`src/rtl/pixel_frame_sequencer.sv`:
```
// pixel_frame_sequencer
//   Frame buffer and sequencer that sits in front of writepixel, the
//   single-pixel NeoPixel serialiser. A host fills a buffer of NUM_PIXELS
//   GRB words. FRAME_GO streams the whole buffer to writepixel, one word per
//   start/busy handshake. After the last pixel the line is held idle for
//   LATCH_CYCLES clocks so that the strip latches the frame.
//
// Ports
//   CLK, RST_N           clock (rising edge), asynchronous active-low reset
//   WR_EN/ADDR/DATA      host write port; DATA = {G, R, B}
//   FRAME_GO             start one frame (only honoured when idle)
//   FRAME_BUSY           high from the accepted FRAME_GO to the end of the latch gap
//   FRAME_DONE           one-cycle pulse when the latch gap has elapsed
//   PIX_START            one-cycle request to writepixel
//   PIX_G/R/B            pixel bytes; held stable until the next pixel
//   PIX_BUSY             writepixel busy flag
module pixel_frame_sequencer #(
    parameter int unsigned NUM_PIXELS   = 8,
    parameter int unsigned ADDR_W       = 3,
    parameter int unsigned LATCH_CYCLES = 1200,
    parameter int unsigned LATCH_W      = 11
) (
    input  logic              CLK,
    input  logic              RST_N,
    input  logic              WR_EN,
    input  logic [ADDR_W-1:0] WR_ADDR,
    input  logic [23:0]       WR_DATA,
    input  logic              FRAME_GO,
    output logic              FRAME_BUSY,
    output logic              FRAME_DONE,
    output logic              PIX_START,
    output logic [7:0]        PIX_G,
    output logic [7:0]        PIX_R,
    output logic [7:0]        PIX_B,
    input  logic              PIX_BUSY
);

    localparam int unsigned       Depth     = 2 ** ADDR_W;
    localparam logic [ADDR_W:0]   NumPix    = (ADDR_W + 1)'(NUM_PIXELS);
    localparam logic [ADDR_W-1:0] LastIdx   = ADDR_W'(NUM_PIXELS - 1);
    localparam logic [LATCH_W-1:0] LatchLast = LATCH_W'(LATCH_CYCLES - 1);

    typedef enum logic [2:0] {
        StIdle,
        StLoad,
        StSend,
        StWaitAck,
        StWaitDone,
        StLatch,
        StDone
    } state_t;

    state_t             state;
    logic [ADDR_W-1:0]  idx;
    logic [LATCH_W-1:0] latch_cnt;
    logic [23:0]        rd_word;

    // Storage is sized to the full address space so the address indexes it at
    // its natural width; entries at or beyond NUM_PIXELS are never written.
    logic [23:0] mem [Depth];

    logic wr_in_range;
    assign wr_in_range = ({1'b0, WR_ADDR} < NumPix);

    // Buffer: not reset. A same-cycle write and read of one address returns
    // the old word, so a write lands in this frame only if its index has not
    // been loaded yet.
    always_ff @(posedge CLK) begin
        if (WR_EN && wr_in_range) begin
            mem[WR_ADDR] <= WR_DATA;
        end
        if (state == StLoad) begin
            rd_word <= mem[idx];
        end
    end

    always_ff @(posedge CLK or negedge RST_N) begin
        if (!RST_N) begin
            state      <= StIdle;
            idx        <= '0;
            latch_cnt  <= '0;
            FRAME_BUSY <= 1'b0;
            FRAME_DONE <= 1'b0;
            PIX_START  <= 1'b0;
            PIX_G      <= 8'h00;
            PIX_R      <= 8'h00;
            PIX_B      <= 8'h00;
        end else begin
            PIX_START  <= 1'b0;
            FRAME_DONE <= 1'b0;
            case (state)
                StIdle: begin
                    if (FRAME_GO) begin
                        idx        <= '0;
                        FRAME_BUSY <= 1'b1;
                        state      <= StLoad;
                    end
                end
                StLoad: begin
                    state <= StSend;
                end
                StSend: begin
                    PIX_G     <= rd_word[23:16];
                    PIX_R     <= rd_word[15:8];
                    PIX_B     <= rd_word[7:0];
                    PIX_START <= 1'b1;
                    state     <= StWaitAck;
                end
                StWaitAck: begin
                    if (PIX_BUSY) begin
                        state <= StWaitDone;
                    end
                end
                StWaitDone: begin
                    if (!PIX_BUSY) begin
                        if (idx == LastIdx) begin
                            latch_cnt <= '0;
                            state     <= StLatch;
                        end else begin
                            idx   <= idx + 1'b1;
                            state <= StLoad;
                        end
                    end
                end
                StLatch: begin
                    if (latch_cnt == LatchLast) begin
                        state <= StDone;
                    end else begin
                        latch_cnt <= latch_cnt + 1'b1;
                    end
                end
                StDone: begin
                    // Outputs are registered: FRAME_DONE rises and FRAME_BUSY
                    // falls together in the following (idle) cycle, where a
                    // held FRAME_GO is already accepted again.
                    FRAME_DONE <= 1'b1;
                    FRAME_BUSY <= 1'b0;
                    state      <= StIdle;
                end
                default: begin
                    state <= StIdle;
                end
            endcase
        end
    end

endmodule
```
`config.mk`:
```
export PLATFORM = asap7
export DESIGN_NAME = pixel_frame_sequencer
export DESIGN_NICKNAME = d
export VERILOG_FILES = /design/src/rtl/pixel_frame_sequencer.sv
export SDC_FILE = /design/constraint.sdc
export NUM_CORES = 1
export LEC_CHECK = 0
export BUFFER_PORTS_ARGS = -buffer_cell BUFx2_ASAP7_75t_R
export CORE_MARGIN = 1.5
export CORE_UTILIZATION = 40
export CORNER = WC
export DETAILED_ROUTE_END_ITERATION = 16
export GPL_ROUTABILITY_DRIVEN = 1
export PLACE_DENSITY_LB_ADDON = 0.08
export SKIP_LAST_GASP = 1
export SYNTH_ARGS = -nofsm -noshare
export SYNTH_HDL_FRONTEND = slang
export SYNTH_SLANG_ARGS = --single-unit
```
`constraint.sdc`:
```
# times in ps, capacitances in fF
create_clock -name CLK -period 550 [get_ports CLK]
set_clock_uncertainty 15 [all_clocks]
set_input_delay 0 -clock CLK [delete_from_list [all_inputs] [get_ports CLK]]
set_output_delay 0 -clock CLK [all_outputs]
set_load 2 [all_outputs]
```
; ---- Yosys cells after proc, flatten, opt, wreduce, memory -nomap -nowiden
; Memories as Yosys holds them, arrays and structs flattened. A register that Yosys moved wholly into a read port is not among the register bits.
; Index checks and enable logic that the tools add are counted.
[op_classes]
n_addsub = 2
n_mul = 0
div_mod_pow = 0
magnitude_cmp = 0
eq_ne = 15
shift = 0
mux = 20
n_bitwise = 0
n_reduce_logical = 8
[op_table]
columns = op, n
row1 = $mux W11, 3
row2 = $mux W3, 8
row3 = $pmux W11 S2, 1
row4 = $pmux W3 S6, 1
row5 = $ne A2 B2 Y1 const B, 7
row6 = $eq A3 B3 Y1 const B, 4
row7 = $reduce_and A4 Y1, 3
row8 = $add A11 B1 Y11 const B, 1
row9 = $eq A11 B11 Y1 const B, 1
row10 = $eq A3 B2 Y1 const B, 2
row11 = $pmux W3 S2, 1
row12 = $reduce_bool A2 Y1, 3
row13 = $mux W1, 5
row14 = $add A3 B1 Y3 const B, 1
row15 = $eq A3 B1 Y1 const B, 1
row16 = $logic_not A3 Y1, 1
row17 = $pmux W1 S2, 1
row18 = $reduce_and A2 Y1, 1
[totals]
regBits = 44
latch_bits = 0
ram_bits = 192
rom_bits = 0
out_inout_bits = 27
memories = 1
[mem_list]
columns = name, depth, width, read_ports, rd_ports_with_merged_regs, wr, line_no
row1 = mem, 8, 24, 1, 1, 1, 60  ; logic [23:0] mem [Depth];

; ---- Longest topological paths before layout
; Gate-level depths: netlist of run 1.
[logic_depth]
depth_word = 4
mapped_depth = 8
depth_no_buf = 4

; ---- Worst setup path before layout of run 1
; OpenSTA, ideal clock, no wires.
[synth_timing]
path_kind = register -> register
start = register state[0]
end = register rd_word[17], read port of mem
setup_ps = 28.6
t_arrival_ps = 379.3
required_time_ps = 506.4
path_slack_ps = 127.1
stages_incl_launch_ff = 6
period_less_slack_ps = 422.9
path_cell_list = DFFASRHQNx1 -> INVx1 -> AND3x1 -> BUFx3 -> BUFx2 -> AO31x2
[synth_via]
elab_chain_cells = 1
[synth_rtl]
columns = item, line_no
row1 = "start, declared", 53  ; state_t state;
row2 = "start signal, assigned", 79  ; state <= StIdle;
row3 = "start signal, assigned", 96  ; state <= StLoad;
row4 = "start signal, assigned", 100  ; state <= StSend;
row5 = $eq A3 B1 Y1, 72  ; if (state == StLoad) begin
row6 = "end, declared", 56  ; logic [23:0] rd_word;
; Every way passes these cells.
; A chain may end at the register's enable or synchronous reset.

; ---- Worst setup path in the final report of run 1
[layout_timing]
start = register idx[0]
end = register latch_cnt[3]
[layout_via]
elab_chain_cells = 3
[layout_rtl]
columns = item, line_no
row1 = "start, declared", 54  ; logic [ADDR_W-1:0] idx;
row2 = "start signal, assigned", 120  ; idx <= idx + 1'b1;
row3 = $eq A3 B3 Y1, 116  ; if (idx == LastIdx) begin
row4 = $ne A2 B2 Y1 (no source line), n/a
row5 = $reduce_and A4 Y1 (no source line), n/a
row6 = "end signal, assigned", 129  ; latch_cnt <= latch_cnt + 1'b1;
row7 = "end, declared", 55  ; logic [LATCH_W-1:0] latch_cnt;
; Every way passes these cells.

==> out/metrics.csv, run 1 <==
stage,metric,value,unit
synth,synthesis warning total,1,
cts,CTS H-Tree Depth,2,
pwr,Power Dens Cells,8950,nW/um^2
setup_path,Crit Path Class,flop to flop,
sta,Peak Freq,2.168,GHz
synth,Synth area leaders,"DFFHQNx1, NOR2x1, DFFASRHQNx1, AO21x1, NAND2x1",
pwr,sw frac,31.96,%
layout,Storage cell area,79.67,um^2
layout,ant diodes,0,
layout,fin nets,1606,
setup_path,Reg-to-Reg Start,idx[0],
cts,CTS buffer count,35,
setup_path,crit-path max FO,54,
global_routing,global-route wire length before repair,5.529,mm
pwr,Int Power,1.230,mW
sta,Rel. slew slack,20.33,%
placement,DP Worst Slack,92.60,ps
cts,TritonCTS sink count,260,
synth,"Seq/Total Area, Yosys",45.49,%
hold_path,Hold Path Class,input pin to flop,
sta,minimum clock period,461.3,ps
die,Starting Density,40.31,%
cts,post-CTS setup buffers,0,
setup_path,WP data required,669,ps
hold_path,HP Start,WR_EN,
die,Rows,77,
synth,#FFs+latches synth,260,
status,status,"finished, final reports clean",
cts,Bufs on Longest Clock Path,3,
sta,crit share post-route,83.87,%
detailed_routing,final wirelength,3.512,mm
setup_path,Critical Path Start Type,flop,
synth,synthesized area,175.1,um^2
synth,synth cell count leaders,"DFFHQNx1, NOR2x1, AO21x1, NAND2x1, INVx1",
layout,Final Non-Filler Cells,1745,
die,Die Y,23.92,um
sta,final hold violation count,0,
detailed_routing,Vias,11680,
hold_path,Worst Hold Path EP,mem[0][21],
setup_path,reg-to-reg setup timing slack,89,ps
sta,RSZ-0062 raised after global routing,no,
layout,Layout area overhead,15.54,%
pwr,Leak,2137,nW
detailed_routing,Detail Route Antenna Nets,0,
setup_path,Critical Path AT,580,ps
layout,share of cells above drive strength 1,32.56,%
global_routing,grt ovf,0,
synth,Post-Syn Area per Cell,0.1320,um^2
global_routing,vias in the first global route,10660,
synth,"Async S/R FF share, synth",16.92,%
die,core box area,434.5,um^2
cts,TritonCTS clock tree,done,
synth,most frequent cell after synthesis,DFFHQNx1,
setup_path,Critical R2R Capture,latch_cnt[3],
layout,multi-input logic area,81.84,um^2
die,chip width,23.92,um
hold_path,Hold Crit Depth,6,
die,die area,572.4,um^2
sta,PnR worst setup slack,88.70,ps
synth,Yosys top cell area share,35.96,%
pwr,Sequential Power Share,40.5,%
pwr,peak supply drop,3.279,mV
die,IO Pins,59,
synth,library cells used by synthesis,35,
pwr,NetSw,0.5788,mW
pwr,Combinational Power Share,39.4,%
pwr,Clk network pwr share,20.1,%
sta,fin. max-slew vios,0,
detailed_routing,post-DR vias/cell,6.691,
sta,# setup viols final,0,
cts,clk slew on worst S/H paths,22,ps
layout,fill count,2331,
placement,Final GP Congestion,0.5397,
synth,Cells after Synth,1327,
placement,PortBufs,58,
cts,worst skew pair latency,143,ps
detailed_routing,1st-iter DRT viols,267,
placement,Placed Cells,1509,
cts,clk root buf,BUFx4,
detailed_routing,DR pass1 iterations,4,
synth,ys flop type,DFFHQNx1,
global_routing,largest net degree at the start of global routing,91,
sta,Setup TNS Final,0,ps
sta,Worst Max-Slew Pin Slew,254.9,ps
detailed_routing,DR WL/cell,2.013,um
setup_path,worst reg-to-reg path cell count,5,
job,max cap viols,0,
placement,Post-DP HPWL,1.940,mm
global_routing,Total Routing Usage GR,7.503,%
detailed_routing,drt drc,0,
setup_path,Crit. End Element,flop,
synth,cell taking the most area after synthesis,DFFHQNx1,
-- area by class of cell --
type / instances / area share (%)
Timing Repair Buffer: 264 / 9.950
Sequential cell: 260 / 39.37
Clock buffer: 51 / 3.862
Tap cell: 154 / 2.219
Inverter: 143 / 3.113
Clock inverter: 3 / 0.09367
Tie cell: 44 / 0.9511
Multi-Input combinational cell: 826 / 40.44
-- through the flow --
stage	area (um^2)	total power [mW]	utilization, %	hold slack (ps)
after floorplan	177.0	1.345	-	-43.25
after global routing	202.4	1.888	46.58	1.692
after detailed placement	181.1	1.437	41.68	36.13
final	202.4	1.811	46.58	9.499
after global placement	181.1	1.433	41.68	36.28
after CTS	202.4	1.825	46.58	0.6715
-- power by group through the flow --
| stage | Combinational, mW | Clock (mW) | Sequential (mW) |
|---|---|---|---|
| detailed placement | 0.692 | 0 | 0.745 |
| finish | 0.714 | 0.364 | 0.733 |
| global route | 0.759 | 0.387 | 0.742 |
| CTS | 0.721 | 0.371 | 0.733 |
| floorplan | 0.620 | 0 | 0.725 |
| global placement | 0.687 | 0 | 0.746 |
-- routing by layer --
metal / part of all wire, % / vias to the layer above / track usage [%] / routed length [um]
M3: 47 / 368 / 14.85 / 1668
M4: 4.9 / 78 / 1.504 / 173
M6: 0 / 0 / 0 / 0
M7: 0 / - / 0 / 0
M2: 45 / 6377 / 18.33 / 1569
M5: 2.9 / 0 / 1.929 / 101
M1: - / 4853 / - / -
-- cell usage in the layout, fill, tap and decap left out, types with 2 or more instances in the layout --
| cell type | instances |
|---|---|
| AND2x2 | 9 |
| AND3x1 | 8 |
| AND4x1 | 9 |
| AND5x1 | 5 |
| AO21x1 | 177 |
| AO221x1 | 3 |
| AO31x2 | 25 |
| AO32x1 | 2 |
| AOI21x1 | 2 |
| AOI221x1 | 2 |
| BUFx2 | 253 |
| BUFx3 | 2 |
| BUFx4 | 6 |
| BUFx4f | 6 |
| BUFx5 | 8 |
| BUFx6f | 7 |
| BUFx8 | 31 |
| DFFASRHQNx1 | 44 |
| DFFHQNx1 | 216 |
| INVx1 | 141 |
| INVx2 | 3 |
| INVx3 | 2 |
| NAND2x1 | 149 |
| NOR2x1 | 198 |
| NOR3x1 | 3 |
| OA211x2 | 99 |
| OA21x2 | 54 |
| OA31x2 | 4 |
| OAI21x1 | 3 |
| OR2x2 | 4 |
| OR3x1 | 55 |
| OR4x1 | 4 |
| OR5x1 | 6 |
| TIEHIx1 | 44 |
-- critical path, cell delays in order (launching register included) --
cell and delay, ps:
DFFASRHQNx1 99, BUFx5 84, OR3x1 65, OR4x1 65, AO22x2 64, AO32x1 56
-- logic make-up after synthesis --
logic type / synth area share (%)
simple gates: 22.89
compound gates: 23.83
buf+inv: 7.759
other cells: 0.02498
flops: 45.49
-- state kept, by name, indices dropped and copies added, names as in the netlist --
signal and count:
FRAME_BUSY 1, FRAME_DONE 1, PIX_B 8, PIX_G 8, PIX_R 8, PIX_START 1
idx 3, latch_cnt 11, mem 192, rd_word 24, state 3
-- worst max-delay path by stage --
stage,cells past startpoint,slack (ps),from,to
2_1_floorplan,5,127,state[0],rd_word[17]
3_3_place_gp,5,94,idx[0],latch_cnt[3]
3_5_place_dp,5,93,idx[0],latch_cnt[3]
4_1_cts,5,88,idx[0],latch_cnt[3]
5_1_grt,5,78,idx[0],latch_cnt[3]
6_report,5,89,idx[0],latch_cnt[3]
-- what timing repair did --
item	CTS	global route
setup endpoints to repair	0	0
resized for setup	0	0
hold buffers	182	0
endpoints found under the hold margin	249	0
(Power assumes the default switching activity.)
==> run 2: changes to the inputs <==
Clock period 550 ps to 440 ps, I/O delays scaled along.
==> run 2 against run 1 <==
  * Final cell count up 2.2%
  * Register-to-register slack worse by 54 ps
  * Largest power group unchanged
  * Power increased by 27%
  * Clock power increased by 30%
  * First-iteration DRC count is 4.9% lower
  * Maximum frequency up 14%
  * Critical path depth increased by 1
  * Routed wire length is 2.0% higher
  * Combinational power up 27%
  * Sequential cell count is the same
  * Core utilization grew 0.76 points
  * Critical endpoint is now rd_word[12]
  * Setup slack worse by 54 ps
==> out/metrics.csv, run 2 (synthesis results as in run 1) <==
stage,metric,value,unit
layout,Final Non-Filler Cells,1784,
setup_path,Crit. End Element,flop,
sta,final hold violation count,0,
sta,Peak Freq,2.465,GHz
layout,Largest regs,"mem: 192 flops, rd_word: 24 flops, latch_cnt: 11 flops",
cts,CTS H-Tree Depth,2,
global_routing,grt ovf,0,
detailed_routing,final wirelength,3.583,mm
cts,Bufs on Longest Clock Path,3,
placement,Placed Cells,1539,
sta,# setup viols final,0,
layout,share of cells above drive strength 1,34.23,%
job,max cap viols,0,
layout,"commonest non-fill, non-tap cells in the layout","BUFx2, DFFHQNx1, NOR2x1, AO21x1, NAND2x1",
setup_path,slowest cell on the critical path,DFFASRHQNx1,
sta,RSZ-0062 raised after global routing,no,
cts,CTS buffer count,36,
setup_path,crit-path max FO,43,
detailed_routing,Vias,11800,
die,core box area,434.5,um^2
pwr,peak supply drop,4.656,mV
layout,"most common cell after layout, fill and taps aside",BUFx2,
detailed_routing,DR WL/cell,2.008,um
global_routing,largest net degree at the start of global routing,49,
die,Die Y,23.92,um
detailed_routing,drt drc,0,
sta,minimum clock period,405.6,ps
layout,ant diodes,0,
cts,post_cts resized,0,
detailed_routing,M3 wire len,1.624,mm
setup_path,Crit path top cell by count,BUFx6f,
pwr,Pwr Total,2.297,mW
cts,clk root buf,BUFx4,
cts,TritonCTS sink count,260,
detailed_routing,Detail Route Antenna Nets,0,
detailed_routing,WL M4,170,um
layout,most flop-heavy register,mem,
placement,Final GP Congestion,0.5360,
setup_path,Critical Path AT,521,ps
die,Rows,77,
sta,crit share post-route,92.19,%
die,Starting Density,40.31,%
setup_path,CP cell instances,BUFx6f -> BUFx6f -> NAND2x1 -> OA211x2 -> OR3x1 -> AO31x2,
sta,fin. max-slew vios,0,
cts,clk slew on worst S/H paths,22,ps
detailed_routing,wire length on M2,1.687,mm
placement,PortBufs,58,
detailed_routing,post-DR vias/cell,6.616,
global_routing,Total Routing Usage GR,7.592,%
detailed_routing,DR pass1 iterations,3,
die,die area,572.4,um^2
sta,Worst Max-Slew Pin Slew,194.3,ps
setup_path,WP data required,555,ps
global_routing,vias in the first global route,10770,
setup_path,Crit Path Class,flop to flop,
pwr,Leak,2216,nW
setup_path,CP peak stage delay,99,ps
layout,Largest register FFs,192,
layout,Layout area overhead,17.43,%
hold_path,Hold Path Class,input pin to flop,
status,status,"finished, final reports clean",
global_routing,global-route wire length before repair,5.574,mm
cts,TritonCTS clock tree,done,
die,chip width,23.92,um
layout,fin nets,1640,
sta,Rel. slew slack,39.29,%
setup_path,Critical Path Start Type,flop,
pwr,Power Dens Cells,11170,nW/um^2
die,IO Pins,59,
sta,Setup TNS Final,0,ps
detailed_routing,1st-iter DRT viols,254,
cts,worst skew pair latency,139,ps
placement,Post-DP HPWL,2.195,mm
run 2: changes by cell type in the layout (fill, tap and decap cells not counted), sizes merged:
cell / change
BUF: +42
INV: -3
run 2: path summary, 6_finish.rpt:
path	slack, ps	depth (start not counted)	from	to
min	16	6	WR_ADDR[0]	mem[0][21]
max	34	6	idx[1]	rd_word[12]
max in group asynchronous	336	8	RST_N	FRAME_BUSY
min reg2reg	80	2	rd_word[4]	PIX_B[4]
max reg2reg	34	6	idx[1]	rd_word[12]
min in group asynchronous	21	8	RST_N	PIX_G[2]
run 2: metrics by stage:
step | cell area, um^2 | util (%) | hold slack, ps | worst slack (ps)
after floorplan | 177.0 | - | -43.25 | 17.08
after detailed placement | 183.6 | 42.25 | 15.18 | 47.86
after global placement | 183.6 | 42.25 | 15.87 | 50.49
final | 205.7 | 47.34 | 16.24 | 34.38
after CTS | 205.6 | 47.32 | 1.740 | 36.75
after global routing | 205.7 | 47.34 | 6.586 | 20.53
run 2: worst max-delay path, delay by kind of cell, from the launching register on:
family	cells	cell delay, ps
buffers and inverters	2	102
and+or+nand+nor	2	72
AOI/OAI and AO/OA	2	87
DFF	1	99
run 2: area by class of cell:
| class | count | area (um^2) |
|---|---|---|
| multi-input combinational | 826 | 81.84 |
| tie | 44 | 1.925 |
| timing repair buffer | 297 | 22.85 |
| inverter | 143 | 6.299 |
| clock buffer | 60 | 8.602 |
| sequential | 260 | 79.67 |
| tap | 154 | 4.491 |
| fill | 2354 | 228.8 |
run 2: layer usage:
layer  global-route usage, %  vias up  part of all wire, %
M2                     19.19     6463                   47
M6                         0        0                    0
M4                     1.524       82                  4.7
M3                     14.52      332                   45
M7                         0        -                    0
M5                     1.922        0                  2.8
M1                         -     4926                    -
run 2: timing repair:
item,in CTS,in global routing
hold buffers,184,1
endpoints found under the hold margin,244,6
setup endpoints to repair,0,0
setup buffers,0,0
run 2: report_power, final:
group	internal (mW)	switching [mW]
clock	0.279	0.195
combinational	0.490	0.419
sequential	0.796	0.116
